===== src/rtl/conv_mac_accum.sv =====
// Window accumulator behind the pipelined multiplier: sums TAPS signed products,
// adds bias, rescales, optional ReLU, saturates and hands the activation downstream.
module conv_mac_accum #(
  parameter int PROD_W = 16,
  parameter int ACC_W  = 24,
  parameter int OUT_W  = 8,
  parameter int TAPS   = 9,
  parameter int SHIFT  = 4,
  parameter bit RELU   = 1'b1
) (
  input  logic                       clock,
  input  logic                       aclr_n,
  input  logic                       clken,
  input  logic                       flush,
  input  logic                       prod_valid,
  input  logic signed [PROD_W-1:0]   product,
  output logic                       prod_ready,
  input  logic signed [OUT_W-1:0]    bias,
  output logic                       out_valid,
  input  logic                       out_ready,
  output logic signed [OUT_W-1:0]    result,
  output logic                       sat,
  output logic [$clog2(TAPS)-1:0]    tap_cnt
);

  localparam int CNT_W = $clog2(TAPS);
  localparam logic [CNT_W-1:0] LAST_TAP = CNT_W'(TAPS - 1);
  localparam logic signed [ACC_W-1:0] OUT_MAX = ACC_W'((1 <<< (OUT_W - 1)) - 1);
  localparam logic signed [ACC_W-1:0] OUT_MIN = -OUT_MAX - ACC_W'(1);

  logic signed [ACC_W-1:0] acc_q, acc_d;
  logic [CNT_W-1:0]        tap_cnt_q, tap_cnt_d;
  logic                    out_valid_q, out_valid_d;
  logic signed [OUT_W-1:0] result_q, result_d;
  logic                    sat_q, sat_d;

  logic signed [ACC_W-1:0] prod_ext;
  logic signed [ACC_W-1:0] bias_ext;
  logic signed [ACC_W-1:0] sum;
  logic signed [ACC_W-1:0] scaled;
  logic                    last_tap;
  logic                    accept;
  logic [OUT_W:0]          fin;

  function automatic logic signed [ACC_W-1:0] relu_fn(input logic signed [ACC_W-1:0] v);
    if (RELU && v < 0) return '0;
    return v;
  endfunction

  // Packs {saturated, value}.
  function automatic logic [OUT_W:0] sat_fn(input logic signed [ACC_W-1:0] v);
    if (v > OUT_MAX) return {1'b1, OUT_MAX[OUT_W-1:0]};
    if (v < OUT_MIN) return {1'b1, OUT_MIN[OUT_W-1:0]};
    return {1'b0, v[OUT_W-1:0]};
  endfunction

  assign prod_ext   = ACC_W'(product);
  assign bias_ext   = ACC_W'(bias);
  assign last_tap   = (tap_cnt_q == LAST_TAP);
  // Stall only when completing would clobber a result nobody has taken yet.
  assign prod_ready = !(last_tap && out_valid_q && !out_ready);
  assign accept     = prod_valid && prod_ready && clken;

  assign sum    = acc_q + prod_ext + bias_ext;
  assign scaled = relu_fn(sum >>> SHIFT);
  assign fin    = sat_fn(scaled);

  always_comb begin
    acc_d       = acc_q;
    tap_cnt_d   = tap_cnt_q;
    out_valid_d = out_valid_q;
    result_d    = result_q;
    sat_d       = sat_q;
    if (clken) begin
      if (out_valid_q && out_ready) out_valid_d = 1'b0;
      if (flush) begin
        tap_cnt_d = '0;
      end else if (accept) begin
        if (last_tap) begin
          result_d    = fin[OUT_W-1:0];
          sat_d       = fin[OUT_W];
          out_valid_d = 1'b1;
          tap_cnt_d   = '0;
        end else begin
          acc_d     = (tap_cnt_q == '0) ? prod_ext : acc_q + prod_ext;
          tap_cnt_d = tap_cnt_q + CNT_W'(1);
        end
      end
    end
  end

  // Result register stage
  always_ff @(posedge clock or negedge aclr_n) begin
    if (!aclr_n) begin
      acc_q       <= '0;
      tap_cnt_q   <= '0;
      out_valid_q <= 1'b0;
      result_q    <= '0;
      sat_q       <= 1'b0;
    end else begin
      acc_q       <= acc_d;
      tap_cnt_q   <= tap_cnt_d;
      out_valid_q <= out_valid_d;
      result_q    <= result_d;
      sat_q       <= sat_d;
    end
  end

  assign out_valid = out_valid_q;
  assign result    = result_q;
  assign sat       = sat_q;
  assign tap_cnt   = tap_cnt_q;

endmodule


===== config.mk =====
export PLATFORM = ihp-sg13g2
export DESIGN_NAME = conv_mac_accum
export DESIGN_NICKNAME = d
export VERILOG_FILES = /design/src/rtl/conv_mac_accum.sv
export SDC_FILE = /design/constraint.sdc
export NUM_CORES = 1
export LEC_CHECK = 0
export BUFFER_PORTS_ARGS = -buffer_cell sg13g2_buf_4
export CORE_UTILIZATION = 25
export DETAILED_ROUTE_END_ITERATION = 7
export PLACE_DENSITY_LB_ADDON = 0.3
export SKIP_CTS_REPAIR_TIMING = 1
export SLEW_MARGIN = 20
export SYNTH_ARGS = -nofsm -noshare
export SYNTH_HDL_FRONTEND = slang
export SYNTH_SLANG_ARGS = --single-unit
export TNS_END_PERCENT = 20

===== constraint.sdc =====
create_clock -name clock -period 10.3 [get_ports clock]
set_clock_uncertainty 0.1 [all_clocks]
set_input_delay 2.06 -clock clock [delete_from_list [all_inputs] [get_ports clock]]
set_output_delay 2.06 -clock clock [all_outputs]
set_load 0.005 [all_outputs]

==> flow_summary.html <==
<table>
<tr><th>Metric</th><th>Value</th></tr>
<tr><th colspan="2">Synth</th></tr>
<tr><td>Portion of synthesized cell area occupied by the leading cell type</td><td>19.5%</td></tr>
<tr><td>Nets in the synthesized netlist</td><td>818</td></tr>
<tr><td>Mapped Avg Cell Area</td><td>between 10 and 15 um^2</td></tr>
<tr><td>Most repeated cell in the gate-level netlist after synthesis</td><td>o21ai_1</td></tr>
<tr><td>Number of distinct library cell variants in the gate-level netlist after synthesis</td><td>36</td></tr>
<tr><td>Cell taking the most area after synthesis</td><td>dfrbpq_1</td></tr>
<tr><td>Synth Warn #</td><td>1</td></tr>
<tr><td>Synthesized instance count</td><td>788</td></tr>
<tr><td>Primary FF master, synth</td><td>dfrbpq_1</td></tr>
<tr><td>Biggest area contributors in the synthesized netlist</td><td>dfrbpq_1 19%, o21ai_1 7.2%, a21oi_1 5.9%</td></tr>
<tr><td>Cell area after technology mapping</td><td>9310 um^2</td></tr>
<tr><td>Flops &amp; latches, synth</td><td>37</td></tr>
<tr><td>Most common library cells after synthesis</td><td>74 x o21ai_1, 72 x buf_1, 67 x nand2_1, 61 x a21oi_1, 59 x nor2_1</td></tr>
<tr><td>Fraction of the yosys area taken by sequential cells</td><td>19.5%</td></tr>
<tr><th colspan="2">Flow run</th></tr>
<tr><td># Max-Cap Violations</td><td>0</td></tr>
<tr><th colspan="2">Route</th></tr>
<tr><td>Total wirelength of the detailed-routed design</td><td>21600 um</td></tr>
<tr><td>Post-detailed-route via-to-cell ratio</td><td>6.77</td></tr>
<tr><td>Metal4 routed wirelength</td><td>436 um</td></tr>
<tr><td>TritonRoute pass-1 iters</td><td>4</td></tr>
<tr><td>Number of violations reported at the end of detailed-routing iteration 0</td><td>around 330</td></tr>
<tr><td>Total DRC errors in the routed layout</td><td>0</td></tr>
<tr><td>Routed len/inst</td><td>26.6 um</td></tr>
<tr><td>Vias</td><td>between 5000 and 6000</td></tr>
<tr><td>Detailed-routing wirelength on Metal2</td><td>10700 um</td></tr>
<tr><td>Remaining antenna violation count after routing</td><td>0</td></tr>
<tr><td>Metal3 routed wirelength</td><td>10500 um</td></tr>
<tr><th colspan="2">Global routing</th></tr>
<tr><td>Total overflow reported by the global router</td><td>0</td></tr>
<tr><td>Overall fraction of global-route tracks in use</td><td>5.57%</td></tr>
<tr><td>Largest net degree at the start of global routing</td><td>9</td></tr>
<tr><td>Global-route wire length before repair</td><td>34300 um</td></tr>
<tr><td>Number of global-route vias before repair</td><td>~5400</td></tr>
<tr><td>Antenna violations before repair</td><td>0</td></tr>
<tr><th colspan="2">Placement</th></tr>
<tr><td>Buffers on Ports</td><td>43</td></tr>
<tr><td>Cells after DPL</td><td>799</td></tr>
<tr><td>DP Wirelength</td><td>17600 um</td></tr>
<tr><td>DP Worst Slack</td><td>4.63 ns</td></tr>
<tr><td>Routability congestion estimate from global placement</td><td>~0.46</td></tr>
<tr><td>Cell area reported after detailed placement</td><td>9530 um^2</td></tr>
<tr><th colspan="2">Final layout</th></tr>
<tr><td>Layout cell share with drive strength beyond 1</td><td>7.27%</td></tr>
<tr><td>Number of antenna repair diodes</td><td>0</td></tr>
<tr><td>Sequential standard cell area</td><td>1810 um^2</td></tr>
<tr><td>Nets</td><td>840</td></tr>
<tr><td>Number of standard cells in the layout, taps in and fillers out</td><td>811</td></tr>
<tr><td>Filler Cells Inserted</td><td>2620</td></tr>
<tr><td>Multi-input gate area</td><td>6460 um^2</td></tr>
<tr><td>Final Instance Area</td><td>approximately 9800 um^2</td></tr>
<tr><td>Area growth syn-to-layout</td><td>4.73%</td></tr>
<tr><td>Final core occ</td><td>approximately 27%</td></tr>
<tr><th colspan="2">Setup path</th></tr>
<tr><td>Family with the most delay on the worst path</td><td>simple AND/OR/NAND/NOR gates</td></tr>
<tr><td>Required time worst endpoint</td><td>10.23 ns</td></tr>
<tr><td>Buffer and inverter count on the worst path</td><td>3</td></tr>
<tr><td>Cell mode on critical path</td><td>a221oi_1</td></tr>
<tr><td>Reg2Reg Setup Slack</td><td>6.47 ns</td></tr>
<tr><td>Critical path startpoint category</td><td>input port</td></tr>
<tr><td>Max stage delay on crit path</td><td>0.37 ns</td></tr>
<tr><td>Crit end category</td><td>flip-flop</td></tr>
<tr><td>Number of cells on the worst reg-to-reg path</td><td>16</td></tr>
<tr><td>Master of the slowest instance on the critical path</td><td>a221oi_1</td></tr>
<tr><td>Highest fanout seen on the critical path</td><td>8</td></tr>
<tr><td>Worst setup path startpoint</td><td>product[0]</td></tr>
<tr><td>Reg-to-reg critical path startpoint</td><td>acc_q[2]</td></tr>
<tr><td>Worst endpoint data arrival time</td><td>5.51 ns</td></tr>
<tr><td>R2R Path End</td><td>result[3]</td></tr>
<tr><td>Crit path cell chain</td><td>buf_4, nand3_1, a221oi_1, buf_1, nand2b_1, buf_1, and4_1, a221oi_1, nor3_2, xnor2_1, nand4_1, or4_1, or4_1, mux2_1, nand3b_1, nor4_2, a221oi_1</td></tr>
<tr><td>WP depth</td><td>17</td></tr>
<tr><td>Endpoint of the most critical setup path</td><td>result[3]</td></tr>
<tr><td>Kind of critical path</td><td>input port to flip-flop</td></tr>
<tr><th colspan="2">Floorplan</th></tr>
<tr><td>DIE WIDTH</td><td>228 um</td></tr>
<tr><td>Overall die area</td><td>52000 um^2</td></tr>
<tr><td>Placeable Area</td><td>36400 um^2</td></tr>
<tr><td>Tap Count</td><td>0</td></tr>
<tr><td>FP Rows</td><td>50</td></tr>
<tr><td>I/O Pins</td><td>45</td></tr>
<tr><td>Chip Height</td><td>228 um</td></tr>
<tr><td>Effective utilization at floorplan</td><td>25.6%</td></tr>
<tr><th colspan="2">Power</th></tr>
<tr><td>Clock power frac</td><td>9.1%</td></tr>
<tr><td>Static leakage</td><td>approximately 1700 nW</td></tr>
<tr><td>Power density over the cells</td><td>125 nW/um^2</td></tr>
<tr><td>Maximum vdd drop</td><td>1920 uV</td></tr>
<tr><td>Reported net switching power</td><td>578 uW</td></tr>
<tr><td>Switching power as a share of total power</td><td>47.2%</td></tr>
<tr><td>Sequential group share of total power</td><td>25.6%</td></tr>
<tr><td>Cell-internal power</td><td>644 uW</td></tr>
<tr><td>Portion of total power attributed to combinational logic</td><td>65.3%</td></tr>
<tr><td>Post-layout total power</td><td>roughly 1.2 mW</td></tr>
<tr><th colspan="2">CTS</th></tr>
<tr><td>TritonCTS clock tree</td><td>built</td></tr>
<tr><td>Skew-Pair Late Insertion Delay</td><td>about 0.18 ns</td></tr>
<tr><td>CTS Buf Count</td><td>9</td></tr>
<tr><td>Clock Tree Buf Depth</td><td>2</td></tr>
<tr><td>CTS clock-pin slew for the worst setup and hold paths</td><td>0.03 ns</td></tr>
<tr><td>Number of sinks handled by clock tree synthesis</td><td>37</td></tr>
<tr><td>CTS Root Buffer Type</td><td>buf_8</td></tr>
<tr><td>Total number of H-tree levels</td><td>3</td></tr>
<tr><th colspan="2">STA</th></tr>
<tr><td>Worst-case setup margin in the final layout</td><td>4.73 ns</td></tr>
<tr><td>Post-route fraction of the period consumed by the critical path</td><td>54.1%</td></tr>
<tr><td>Max-fanout violation count</td><td>0</td></tr>
<tr><td>TNS Setup</td><td>0 ns</td></tr>
<tr><td>Maximum clock rate</td><td>179 MHz</td></tr>
<tr><td>Final critical path time including I/O delays and setup</td><td>between 5 and 6 ns</td></tr>
<tr><td>Worst hold slack across all endpoints</td><td>about 0.20 ns</td></tr>
<tr><td>Final-report hold violation count</td><td>0</td></tr>
<tr><td>Pins Over Slew Limit</td><td>0</td></tr>
<tr><td>Unrepaired setup endpoints after global routing</td><td>false</td></tr>
<tr><td>Total of endpoints with negative setup slack in the final report</td><td>0</td></tr>
<tr><td>Headroom to the max-slew limit</td><td>between 80% and 90%</td></tr>
<tr><td>Tightest Pin Transition</td><td>0.447 ns</td></tr>
<tr><th colspan="2">Hold path</th></tr>
<tr><td>Class of the most critical hold timing path</td><td>flip-flop to flip-flop</td></tr>
<tr><th colspan="2">Run status</th></tr>
<tr><td>Run status</td><td>complete, no violations</td></tr>
</table>
-- cell families after synthesis --
group,count (synthesis),synth area share [%]
muxes,19,3.72
buffers and inverters,128,11.1
DFF,37,19.5
AOI/OAI and AO/OA,217,24.4
other,1,0.0779
and+or+nand+nor,335,33.3
xor gates and xnor gates,51,7.95
-- layer usage --
metal | global-route usage, % | part of all wire (%)
Metal4 | 0 | 2.0
Metal3 | 9.77 | 49
Metal2 | 12.7 | 49
Metal5 | 0 | 0.037
-- worst min-delay path by stage --
stage	from	to	slack [ns]	cells past startpoint
finish	acc_q[10]	acc_q[10]	0.20	2
global route	result[1]	result[1]	0.23	2
CTS	acc_q[10]	acc_q[10]	0.21	2
detailed placement	acc_q[10]	acc_q[10]	0.20	2
global placement	acc_q[10]	acc_q[10]	0.19	2
floorplan	result[2]	result[2]	0.19	2
-- worst min-delay path: cells and delay by family, from the launching register on --
family | cells | cell delay (ns)
compound gates | 1 | 0.04
flops | 1 | 0.19
simple gates | 1 | 0.04
-- power by group through the flow --
stage	Clock, mW	Sequential, mW	Combinational (mW)
floorplan	0	0.281	0.663
global placement	0	0.313	0.794
detailed placement	0	0.314	0.792
CTS	0.114	0.312	0.795
global route	0.120	0.320	0.893
finish	0.112	0.313	0.799
-- cells in the final DEF, fill, tap and decap left out, types with 8 or more instances in the layout --
cell and instances:
a21o_1 29, a21oi_1 61, a221oi_1 27, a22oi_1 25
and2_1 26, and3_1 10, and4_1 10, buf_1 54
buf_4 43, buf_8 9, dfrbpq_1 37, inv_1 45
mux2_1 18, nand2_1 67, nand2b_1 9, nand3_1 37
nand3b_1 10, nand4_1 12, nor2_1 59, nor2b_1 8
nor3_1 39, nor4_1 13, o21ai_1 74, or2_1 13
or4_1 12, xnor2_1 30, xor2_1 21
-- flip-flops by register name, summed over array words and instances, names as in the netlist --
| register | flops |
|---|---|
| out_valid | 1 |
| result | 7 |
| sat | 1 |
| acc_q | 24 |
| tap_cnt | 4 |
-- cell type report --
class                   instances  area share (%)
clock inverters                 3           0.167
multi-input cells             622            66.2
clock buffers                   9            2.18
tie cells                       1          0.0744
repair buffers                 97            10.4
flip-flops and latches         37            18.6
inverters                      42            2.34
(Power assumes the default switching activity.)
